<file path="src/rtl/serial_adder_ctrl.sv">
// Bit-serial WIDTH-bit adder that time-shares one half adder, two passes per bit, LSB first.
// Optional subtraction (sub port, B inverted with carry-in 1) when SERIAL_ADDER_SUB_EN is defined.

module half_adder (
    input  logic a,
    input  logic b,
    output logic carry,
    output logic sum
);
    assign sum   = a ^ b;
    assign carry = a & b;
endmodule

module serial_adder_ctrl #(
    parameter int WIDTH = 8
) (
    input  logic             clk,
    input  logic             rst,
    input  logic             start,
    input  logic [WIDTH-1:0] op_a,
    input  logic [WIDTH-1:0] op_b,
`ifdef SERIAL_ADDER_SUB_EN
    input  logic             sub,
`endif
    output logic             busy,
    output logic             done,
    output logic [WIDTH-1:0] result,
    output logic             cout
);
    localparam int CW = $clog2(WIDTH + 1);
    localparam logic [CW-1:0] LAST = CW'(WIDTH - 1);

    typedef enum logic [1:0] {IDLE, PH1, PH2, DONE} state_t;

    state_t           state, state_nxt;
    logic [WIDTH-1:0] a_sh, b_sh;
    logic [CW-1:0]    cnt;
    logic             carry_reg, s1_reg, c1_reg;
    logic             ha_a, ha_b, ha_carry, ha_sum;
    logic             new_carry;
    logic [WIDTH:0]   res_cat;
    logic [WIDTH-1:0] b_load;
    logic             c_load;

`ifdef SERIAL_ADDER_SUB_EN
    // Two's complement subtract: A + ~B + 1.
    assign b_load = sub ? ~op_b : op_b;
    assign c_load = sub;
`else
    assign b_load = op_b;
    assign c_load = 1'b0;
`endif

    half_adder u_ha (
        .a     (ha_a),
        .b     (ha_b),
        .carry (ha_carry),
        .sum   (ha_sum)
    );

    always_ff @(posedge clk or posedge rst) begin
        if (rst) state <= IDLE;
        else     state <= state_nxt;
    end

    always_comb begin
        state_nxt = state;
        ha_a      = 1'b0;
        ha_b      = 1'b0;
        busy      = 1'b0;
        done      = 1'b0;
        unique case (state)
            IDLE: if (start) state_nxt = PH1;
            PH1: begin
                ha_a      = a_sh[0];
                ha_b      = b_sh[0];
                busy      = 1'b1;
                state_nxt = PH2;
            end
            PH2: begin
                ha_a      = s1_reg;
                ha_b      = carry_reg;
                busy      = 1'b1;
                state_nxt = (cnt == LAST) ? DONE : PH1;
            end
            DONE: begin
                done      = 1'b1;
                state_nxt = IDLE;
            end
            default: state_nxt = IDLE;
        endcase
    end

    // c1 and the second-pass carry are mutually exclusive, so OR is the full carry.
    assign new_carry = c1_reg | ha_carry;
    assign res_cat   = {ha_sum, result};

    always_ff @(posedge clk or posedge rst) begin
        if (rst) begin
            a_sh      <= '0;
            b_sh      <= '0;
            cnt       <= '0;
            carry_reg <= 1'b0;
            s1_reg    <= 1'b0;
            c1_reg    <= 1'b0;
            result    <= '0;
            cout      <= 1'b0;
        end else begin
            unique case (state)
                IDLE: if (start) begin
                    a_sh      <= op_a;
                    b_sh      <= b_load;
                    carry_reg <= c_load;
                    cnt       <= '0;
                end
                PH1: begin
                    s1_reg <= ha_sum;
                    c1_reg <= ha_carry;
                end
                PH2: begin
                    result    <= res_cat[WIDTH:1];
                    carry_reg <= new_carry;
                    a_sh      <= a_sh >> 1;
                    b_sh      <= b_sh >> 1;
                    cnt       <= cnt + 1'b1;
                    if (cnt == LAST) cout <= new_carry;
                end
                default: ;
            endcase
        end
    end
endmodule

</file>
<file path="config.mk">
export PLATFORM = asap7
export DESIGN_NAME = serial_adder_ctrl
export DESIGN_NICKNAME = d
export VERILOG_FILES = /design/src/rtl/serial_adder_ctrl.sv
export SDC_FILE = /design/constraint.sdc
export NUM_CORES = 1
export LEC_CHECK = 0
export BUFFER_PORTS_ARGS = -buffer_cell BUFx2_ASAP7_75t_R
export CORE_MARGIN = 1.2
export CORE_UTILIZATION = 47
export CORNER = BC
export CTS_BUF_LIST = BUFx8_ASAP7_75t_R
export CTS_CLUSTER_SIZE = 30
export DETAILED_ROUTE_END_ITERATION = 8
export PLACE_DENSITY_LB_ADDON = 0.08
export SETUP_SLACK_MARGIN = 20.0
export SLEW_MARGIN = 20
export SYNTH_ARGS = -nofsm -noshare
export SYNTH_HDL_FRONTEND = slang
export SYNTH_SLANG_ARGS = --single-unit
</file>
<file path="constraint.sdc">
# times in ps, capacitances in fF
create_clock -name clk -period 250 [get_ports clk]
set_input_delay 50 -clock clk [delete_from_list [all_inputs] [get_ports clk]]
set_output_delay 50 -clock clk [all_outputs]
set_load 1 [all_outputs]
</file>
==> results.ini, run 1 <==
[detailed_routing]
wl_um=458
dr.pass1.iters=4
dr_total_vias=1768
vias_per_cell=6.16
routedWlPerCell_um=1.60
drc=0
ant_nets=0
initialDrtViolationCount=25

[yosys]
yosysSeqAreaShare_pct=51.3
avgSynthCellArea_um2=0.146
synth-seq-cells=34
yosys_warnings=1
synth_fa_ha_area_share_pct=0
synthTopCellsByCount=DFFASRHQNx1, INVx1, OR3x1
synth_top_area_share_pct=51.3
synth-compound-area-share_pct=24.2
yosys.area.top_type=DFFASRHQNx1
synth_comb_area_leader=compound AO/OA/AOI/OAI gates
yosysMostFrequentCell=DFFASRHQNx1
syn_inst=172
synth_xor_area_share_pct=0.638
synthSimpleGateAreaFrac_pct=13.8
synthTopCellsByArea=DFFASRHQNx1, OR3x1, AOI21x1
synth_cell_types=26
synth-async-reset-ratio_pct=100
synth_ff_type=DFFASRHQNx1
netlist_area_um2=25.1

[pwr]
leakagePower_nw=14.0
switching_share_pct=36.9
netSwitchingPower_w=0.000376
p_seq_share_pct=41.8
intPower_w=0.000644
pwr-share-clk_pct=17.9
p_per_area_mw_per_mm2=33300
p_comb_share_pct=40.3
peakVddDrop_mv=6.39

[placement]
place_congestion=0.498
dpl_cell_area_um2=29.5
numPortBuffers=29
dp_hpwl_um=327

[setup_path]
end_kind=output pin
reg2reg_depth=5
crit_buf_inv=2
required_ps=200
cp_slowest_cell=DFFASRHQNx1
crit_path_frequent_cell=NAND2x1
cp_data_arrival_time_ps=167
timing.rr.start=state[0]$_DFFE_PP0P_
crit_family=flip-flops
crit_chain=INVx3, NAND2x1, NAND2x1, BUFx2
crit_type=reg2out
slowest_delay_ps=59
crit_cells=4
critPathLaunchType=flop
crit_fanout=14
startpoint=state[0]$_DFFE_PP0P_

[timing]
rsz0062_at_grt=no
max_freq_ghz=4.61
relSlewSlack_pct=75.2
tightestPinTransition_ps=79.3
drv_slew=0
period_needed_ps=217
tns_ps=0
hold_viol_final=0
post-route-period-util_pct=86.7
finalSetupViolCount=0
finClkSkew_ps=1.07

[grt]
grt_pass1_wl_um=771
grt_pass1_vias=1693
grt_max_degree=35
gr-total-overflow=0
grt.total_usage_pct=6.22

[hold_path]
hold_path_startpoint=op_a[7]
hold-path-cell-count=3
hp-class=in2reg

[die]
die_h_um=9.71
die_width_um=9.71
dieArea_um2=94.3
fp-row-count=26
start_util_pct=49.5
core_um2=50.8
io_pins=30

[clocking]
cts.sinks=34
max-clock-path-buffers=2
cts_root_buf=BUFx8
worstSkewPairLatency_ps=35
cts.hold.buffers_added=0
cts_tree=done
clkTransAtPathRegs_ps=11
cts-buffers-inserted=5
htreeDepth=2
postCtsSetupBuffers=0
ctsResizeCount=0

[job]
maxCapViolations=0

[finish]
num_antenna_cells=0
layout.nets=253
reg_top3=a_sh: 8 flops, b_sh: 8 flops, result: 8 flops
fin_area_um2=30.7
area_growth_pct=22.1
drive_gt1_share_pct=31.5

[outcome]
status=complete, no violations

## tightest hold or removal path, delay by kind of cell
family,cells,cell delay [ps]
buf+inv,1,10
simple gates,1,10
compound gates,1,12
## area by class of cell
cell class                      instances  area, µm²
Tie cell                               34       1.49
Clock buffer                            6       1.05
Sequential cell                        34       12.9
Tap cell                               52       1.52
Fill cell                             283       20.1
Timing Repair Buffer                   33       2.46
Inverter                               32       1.46
Clock inverter                          2      0.102
Multi-Input combinational cell         94       9.71
## power groups by stage
stage / registers [W] / logic [W] / clock network (W)
after detailed placement: 0.000431 / 0.000413 / 0
after global placement: 0.000429 / 0.000405 / 0
after global routing: 0.000433 / 0.000434 / 0.000190
after floorplan: 0.000413 / 0.000380 / 0
final: 0.000427 / 0.000411 / 0.000183
after CTS: 0.000427 / 0.000414 / 0.000184
## path summary, 6_finish.rpt
kind                                               to  slack (ps)
worst min-delay path              a_sh[7]$_DFFE_PP0P_          36
max in group asynchronous        state[0]$_DFFE_PP0P_         191
worst max-delay path                             busy          33
worst min register to register    b_sh[4]$_DFFE_PP0P_          39
min in group asynchronous       result[5]$_DFFE_PP0P_          38
worst max register to register    b_sh[3]$_DFFE_PP0P_          62
## per-layer routing
| layer | wire, µm | track usage (%) |
|---|---|---|
| M7 | 0 | 0 |
| M6 | 0 | 0 |
| M5 | 15 | 1.96 |
| M4 | 47 | 2.51 |
| M3 | 240 | 13.2 |
| M2 | 154 | 12.5 |
## kinds of logic after synthesis
family | Yosys count
AO/OA/AOI/OAI | 54
XOR/XNOR | 1
buffers and inverters | 43
flip-flops | 34
other | 1
AND/OR/NAND/NOR | 39
## stage by stage
step	power (W)	setup slack (ps)	util, %	instances	hold slack, ps
finish	0.00102	33.3	60.4	287	35.9
global route	0.00106	27.2	60.4	287	35.3
CTS	0.00103	31.6	60.4	287	35.9
detailed placement	0.000844	66.4	58.1	279	39.3
global placement	0.000834	70.1	58.1	279	39.0
floorplan	0.000793	81.5	-	205	37.7
## cell usage in the layout (no fill, tap or decap)
cell	n
BUFx8	6
AND2x2	2
AO21x1	5
OR3x1	21
OA211x2	15
BUFx3	4
INVx2	3
AO22x1	1
OR4x1	2
OR5x1	1
OAI22x1	1
AOI211x1	1
OAI21x1	4
INVx1	30
TIEHIx1	34
DFFASRHQNx1	34
XOR2x2	1
INVx3	1
BUFx2	29
NAND2x1	5
AOI21x1	15
OR2x2	1
AND3x1	2
NOR2x1	5
OA21x2	12
No activity file was read; power rests on OpenSTA's default activity.
==> run 2, diff against run 1 <==
--- a/config.mk
+++ b/config.mk
@@ -6,6 +6,7 @@
 export NUM_CORES = 1
 export LEC_CHECK = 0
 export BUFFER_PORTS_ARGS = -buffer_cell BUFx2_ASAP7_75t_R
+export CORE_ASPECT_RATIO = 0.9
 export CORE_MARGIN = 1.2
 export CORE_UTILIZATION = 47
 export CORNER = BC
==> results.ini, run 2 (synthesized netlist as in run 1, its figures left out) <==
[timing]
period_needed_ps=223  ; was 217 ps
tns_ps=0  ; unchanged
max_freq_ghz=4.48  ; was 4.61 GHz
finalSetupViolCount=0  ; unchanged
rsz0062_at_grt=no  ; unchanged
fin_ws_ps=26.9  ; was 33.3 ps
hold_ws_ps=37.4  ; was 35.9 ps
relSlewSlack_pct=76.1  ; was 75.2%
post-route-period-util_pct=89.2  ; was 86.7%
tightestPinTransition_ps=76.5  ; was 79.3 ps
finClkSkew_ps=1.35  ; was 1.07 ps
drv_slew=0  ; unchanged
hold_viol_final=0  ; unchanged

[clocking]
worstSkewPairLatency_ps=35  ; about the same
clkTransAtPathRegs_ps=11  ; about the same
cts.hold.buffers_added=0  ; unchanged
cts_root_buf=BUFx8  ; unchanged
cts.sinks=34  ; unchanged
max-clock-path-buffers=2  ; unchanged
cts_tree=done  ; unchanged
cts-buffers-inserted=5  ; unchanged
htreeDepth=2  ; unchanged

[die]
dieArea_um2=94.3  ; about the same
die_h_um=9.34  ; was 9.71 µm
io_pins=30  ; unchanged
core_um2=51.4  ; was 50.8 µm²
die_width_um=10.1  ; was 9.71 µm
fp-row-count=25  ; was 26
start_util_pct=48.9  ; was 49.5%

[finish]
layout.nets=255  ; was 253
fin_area_um2=30.6  ; was 30.7 µm²
num_antenna_cells=0  ; unchanged
mostFrequentLayoutCells=DFFASRHQNx1, TIEHIx1, INVx1  ; unchanged
area_growth_pct=21.9  ; was 22.1%
nFillCells=298  ; was 283
reg_top3=a_sh: 8 flops, b_sh: 8 flops, result: 8 flops  ; unchanged
fin_util_pct=59.6  ; was 60.4%
drive_gt1_share_pct=31.4  ; was 31.5%

[setup_path]
required_ps=200  ; about the same
startpoint=state[0]$_DFFE_PP0P_  ; unchanged
reg2reg_slack_ps=79  ; was 62 ps
crit_fanout=26  ; was 14
end_kind=output pin  ; unchanged
cp_data_arrival_time_ps=173  ; was 167 ps
crit_path_frequent_cell=NAND2x1  ; unchanged
critPathLaunchType=flop  ; unchanged
cp_slowest_cell=DFFASRHQNx1  ; unchanged
crit_chain=INVx4, NAND2x1, NAND2x1, BUFx2  ; was INVx3, NAND2x1, NAND2x1, BUFx2
r2r_end=b_sh[1]$_DFFE_PP0P_  ; was b_sh[3]$_DFFE_PP0P_
slowest_delay_ps=57  ; was 59 ps
crit_type=reg2out  ; unchanged
reg2reg_depth=5  ; unchanged
timing.rr.start=state[0]$_DFFE_PP0P_  ; unchanged

[detailed_routing]
routedWlPerCell_um=1.62  ; was 1.60 µm
dr.pass1.iters=3  ; was 4
wl_um=463  ; was 458 µm
drc=0  ; unchanged
initialDrtViolationCount=40  ; was 25
dr_total_vias=1795  ; was 1,768
ant_nets=0  ; unchanged
vias_per_cell=6.28  ; was 6.16

[pwr]
leakagePower_nw=14.0  ; about the same
peakVddDrop_mv=6.51  ; was 6.39 mV
p_per_area_mw_per_mm2=33000  ; was 33,300 mW/mm²

[hold_path]
hold_end=b_sh[7]$_DFFE_PP0P_  ; was a_sh[7]$_DFFE_PP0P_
hold_path_startpoint=op_b[7]  ; was op_a[7]
hp-class=in2reg  ; unchanged
hold-path-cell-count=3  ; unchanged

[placement]
dpl_cell_area_um2=29.4  ; was 29.5 µm²
dp_hpwl_um=316  ; was 327 µm
dp_slack_ps=56.1  ; was 66.4 ps
place_congestion=0.548  ; was 0.498
numPortBuffers=29  ; unchanged

[job]
maxCapViolations=0  ; unchanged

[grt]
grt_pass1_vias=1726  ; was 1,693
grt_max_degree=35  ; unchanged
grt_pass1_wl_um=768  ; was 771 µm
gr-total-overflow=0  ; unchanged
grt.total_usage_pct=6.28  ; was 6.22%

[outcome]
status=complete, no violations  ; unchanged

==> run 2: cell count changes in the layout (fill, tap and decap cells not counted) <==
cell | before | now
INVx2 | 3 | 2
INVx3 | 1 | 0
BUFx8 | 6 | 5
INVx4 | 0 | 1
INVx1 | 30 | 31
BUFx3 | 4 | 6
==> run 2: timing repair <==
item | in CTS | in global routing
gates resized for setup | 1 | 0
cloned | 0 | 0
setup endpoints to repair | 1 | 1
setup buffers | 0 | 3
==> run 2: cell type report <==
type,count,area [µm²],area share (%)
timing repair buffer,35,2.64,8.62
sequential,34,12.9,42.1
tie,34,1.49,4.86
inverter,32,1.47,4.81
tap,50,1.46,4.76
clock inverter,2,0.0875,0.286
clock buffer,5,0.875,2.86
multi-input combinational,94,9.71,31.7
==> run 2: critical path, delay by kind of cell (launching register included) <==
| family | cells | cell delay, ps |
|---|---|---|
| buf+inv | 2 | 39 |
| simple gates | 2 | 38 |
| flops | 1 | 57 |
==> run 2: layer usage <==
metal	vias up	global-route usage, %	wire length, µm	share of wire (%)
M5	0	2.05	19	4.1
M3	91	12.8	236	51
M6	0	0	0	0
M1	666	-	-	-
M4	26	2.71	36	7.8
M2	1012	13.0	171	37
M7	-	0	0	0
==> run 2: per-stage QoR <==
stage	total power, W	cells
floorplan	0.000793	205
global placement	0.000830	276
detailed placement	0.000838	276
CTS	0.000999	283
global route	0.00105	286
finish	0.00101	286
==> run 2: where the power goes <==
part	internal (W)	total, W	switching (W)	leakage [nW]
clock network	0.0000923	0.000161	0.0000689	0.794
registers	0.000343	0.000424	0.0000808	4.07
logic	0.000198	0.000425	0.000226	9.15
==> run 2: how the worst max path moves through the flow <==
stage / end / slack [ps] / cells past startpoint
3_3_place_gp: busy / 58 / 4
4_1_cts: busy / 22 / 4
2_1_floorplan: busy / 82 / 4
6_report: busy / 27 / 4
5_1_grt: busy / 23 / 4
3_5_place_dp: busy / 56 / 4
==> run 3, diff against run 2 <==
--- a/config.mk
+++ b/config.mk
@@ -8,11 +8,12 @@
 export BUFFER_PORTS_ARGS = -buffer_cell BUFx2_ASAP7_75t_R
 export CORE_ASPECT_RATIO = 0.9
 export CORE_MARGIN = 1.2
-export CORE_UTILIZATION = 47
+export CORE_UTILIZATION = 56
 export CORNER = BC
-export CTS_BUF_LIST = BUFx8_ASAP7_75t_R
+export CTS_BUF_LIST = BUFx16f_ASAP7_75t_R
 export CTS_CLUSTER_SIZE = 30
 export DETAILED_ROUTE_END_ITERATION = 8
+export GPL_TIMING_DRIVEN = 1
 export PLACE_DENSITY_LB_ADDON = 0.08
 export SETUP_SLACK_MARGIN = 20.0
 export SLEW_MARGIN = 20
==> results.ini, run 3 (synthesized netlist as in run 1, its figures left out) <==
[pwr]
peakVddDrop_mv=12.2  ; was 6.51 mV
intPower_w=0.000719  ; was 0.000634 W
p_per_area_mw_per_mm2=35700  ; was 33,000 mW/mm²
netSwitchingPower_w=0.000388  ; was 0.000376 W
leakagePower_nw=14.7  ; was 14.0 nW
switching_share_pct=35.1  ; was 37.2%
p_seq_share_pct=38.8  ; was 42.0%
p_comb_share_pct=37.0  ; was 42.0%
pwr-share-clk_pct=24.1  ; was 16.0%

[grt]
grt_pass1_wl_um=759  ; was 768 µm
grt.total_usage_pct=7.10  ; was 6.28%
grt_pass1_vias=1656  ; was 1,726
gr-total-overflow=0  ; unchanged
grt_max_degree=35  ; unchanged

[clocking]
clkTransAtPathRegs_ps=7  ; was 11 ps
htreeDepth=2  ; unchanged
ctsResizeCount=0  ; was 1
cts-buffers-inserted=5  ; unchanged
cts_root_buf=BUFx16f  ; was BUFx8
max-clock-path-buffers=2  ; unchanged
worstSkewPairLatency_ps=31  ; was 35 ps
cts.sinks=34  ; unchanged
cts_tree=done  ; unchanged
cts.hold.buffers_added=0  ; unchanged
postCtsSetupBuffers=0  ; unchanged

[die]
dieArea_um2=82.8  ; was 94.3 µm²
core_um2=41.4  ; was 51.4 µm²
die_h_um=8.75  ; was 9.34 µm
die_width_um=9.46  ; was 10.1 µm
io_pins=30  ; unchanged
start_util_pct=60.7  ; was 48.9%
fp-row-count=22  ; was 25

[setup_path]
end_kind=output pin  ; unchanged
critPathLaunchType=flop  ; unchanged
crit_chain=INVx3, NAND2x1, NAND2x1, BUFx2  ; was INVx4, NAND2x1, NAND2x1, BUFx2
crit_fanout=13  ; was 26
cp_data_arrival_time_ps=160  ; was 173 ps
slowest_delay_ps=58  ; was 57 ps
required_ps=200  ; about the same
reg2reg_slack_ps=65  ; was 79 ps
crit_buf_inv=2  ; unchanged
crit_type=reg2out  ; unchanged
crit_path_frequent_cell=NAND2x1  ; unchanged
crit_family=flip-flops  ; unchanged
cp_slowest_cell=DFFASRHQNx1  ; unchanged

[timing]
post-route-period-util_pct=84.1  ; was 89.2%
hold_viol_final=0  ; unchanged
relSlewSlack_pct=77.0  ; was 76.1%
finalSetupViolCount=0  ; unchanged
rsz0062_at_grt=no  ; unchanged
period_needed_ps=210  ; was 223 ps
tightestPinTransition_ps=73.7  ; was 76.5 ps
drv_slew=0  ; unchanged
finClkSkew_ps=1.81  ; was 1.35 ps
max_freq_ghz=4.76  ; was 4.48 GHz
tns_ps=0  ; unchanged

[detailed_routing]
initialDrtViolationCount=54  ; was 40
dr_total_vias=1739  ; was 1,795
wl_um=451  ; was 463 µm
ant_nets=0  ; unchanged
vias_per_cell=6.26  ; was 6.28
drc=0  ; unchanged
dr.pass1.iters=2  ; was 3
routedWlPerCell_um=1.62  ; about the same

[outcome]
status=complete, no violations  ; unchanged

[placement]
numPortBuffers=29  ; unchanged
dpl_cell_area_um2=29.3  ; was 29.4 µm²
dp_hpwl_um=317  ; was 316 µm
place_congestion=0.543  ; was 0.548

[finish]
reg_top3=a_sh: 8 flops, b_sh: 8 flops, result: 8 flops  ; unchanged
fin_area_um2=31.0  ; was 30.6 µm²
mostFrequentLayoutCells=DFFASRHQNx1, TIEHIx1, INVx1  ; unchanged
area_growth_pct=23.3  ; was 21.9%
regArea_um2=12.9  ; unchanged
nFillCells=221  ; was 298
num_antenna_cells=0  ; unchanged
layout.nets=253  ; was 255
drive_gt1_share_pct=30.8  ; was 31.4%
multi_input_area_um2=9.71  ; unchanged

[hold_path]
hp-class=reg2reg  ; was in2reg

[job]
maxCapViolations=0  ; unchanged

==> run 3: cell count changes in the layout (fill, tap and decap cells not counted) <==
cell	before	now
BUFx16f	0	5
BUFx8	5	0
INVx4	1	0
BUFx3	6	4
INVx3	0	1
==> run 3: worst reg2reg max path, stage delays in order, from the launching register on <==
cell,delay [ps]
DFFASRHQNx1,58
INVx3,21
BUFx3,28
OR3x1,24
OA211x2,28
AOI21x1,10
==> run 3: layout make-up <==
| class | instances | share of cell area [%] |
|---|---|---|
| tap | 44 | 4.14 |
| clock inverter | 2 | 0.282 |
| inverter | 32 | 4.71 |
| timing repair buffer | 33 | 7.95 |
| clock buffer | 5 | 5.18 |
| multi-input combinational | 94 | 31.3 |
| tie | 34 | 4.80 |
| sequential | 34 | 41.6 |
==> run 3: power by group through the flow <==
stage / clock network [W] / logic (W) / registers, W
finish: 0.000267 / 0.000410 / 0.000430
global route: 0.000274 / 0.000432 / 0.000435
floorplan: 0 / 0.000380 / 0.000413
CTS: 0.000268 / 0.000411 / 0.000430
global placement: 0 / 0.000402 / 0.000430
detailed placement: 0 / 0.000410 / 0.000433
==> run 3: path summary, 6_finish.rpt <==
path / from / depth (start not counted) / to
setup / recovery: state[0]$_DFFE_PP0P_ / 4 / busy
max in group asynchronous: rst / 3 / a_sh[6]$_DFFE_PP0P_
min in group asynchronous: rst / 3 / result[5]$_DFFE_PP0P_
hold reg to reg: b_sh[1]$_DFFE_PP0P_ / 1 / b_sh[1]$_DFFE_PP0P_
setup reg to reg: state[0]$_DFFE_PP0P_ / 5 / a_sh[5]$_DFFE_PP0P_
hold / removal: b_sh[1]$_DFFE_PP0P_ / 1 / b_sh[1]$_DFFE_PP0P_
==> run 3: metal layers <==
| layer | GRT usage [%] | wire length (µm) | share of wire, % | vias up |
|---|---|---|---|---|
| M1 | - | - | - | 662 |
| M2 | 15.3 | 158 | 35 | 937 |
| M3 | 14.2 | 222 | 49 | 118 |
| M4 | 2.68 | 51 | 11 | 22 |
| M5 | 2.55 | 19 | 4.2 | 0 |
| M6 | 0 | 0 | 0 | 0 |
| M7 | 0 | 0 | 0 | - |
==> run 3: through the flow <==
stage	instances	setup slack (ps)	util, %	power [W]	hold slack (ps)
2_1_floorplan	205	81.5	-	0.000793	37.7
3_3_place_gp	271	70.8	70.8	0.000832	39.0
3_5_place_dp	271	68.3	70.8	0.000842	39.3
4_1_cts	278	39.4	74.9	0.00111	39.5
5_1_grt	278	35.5	74.9	0.00114	40.7
6_report	278	39.8	74.9	0.00111	39.7
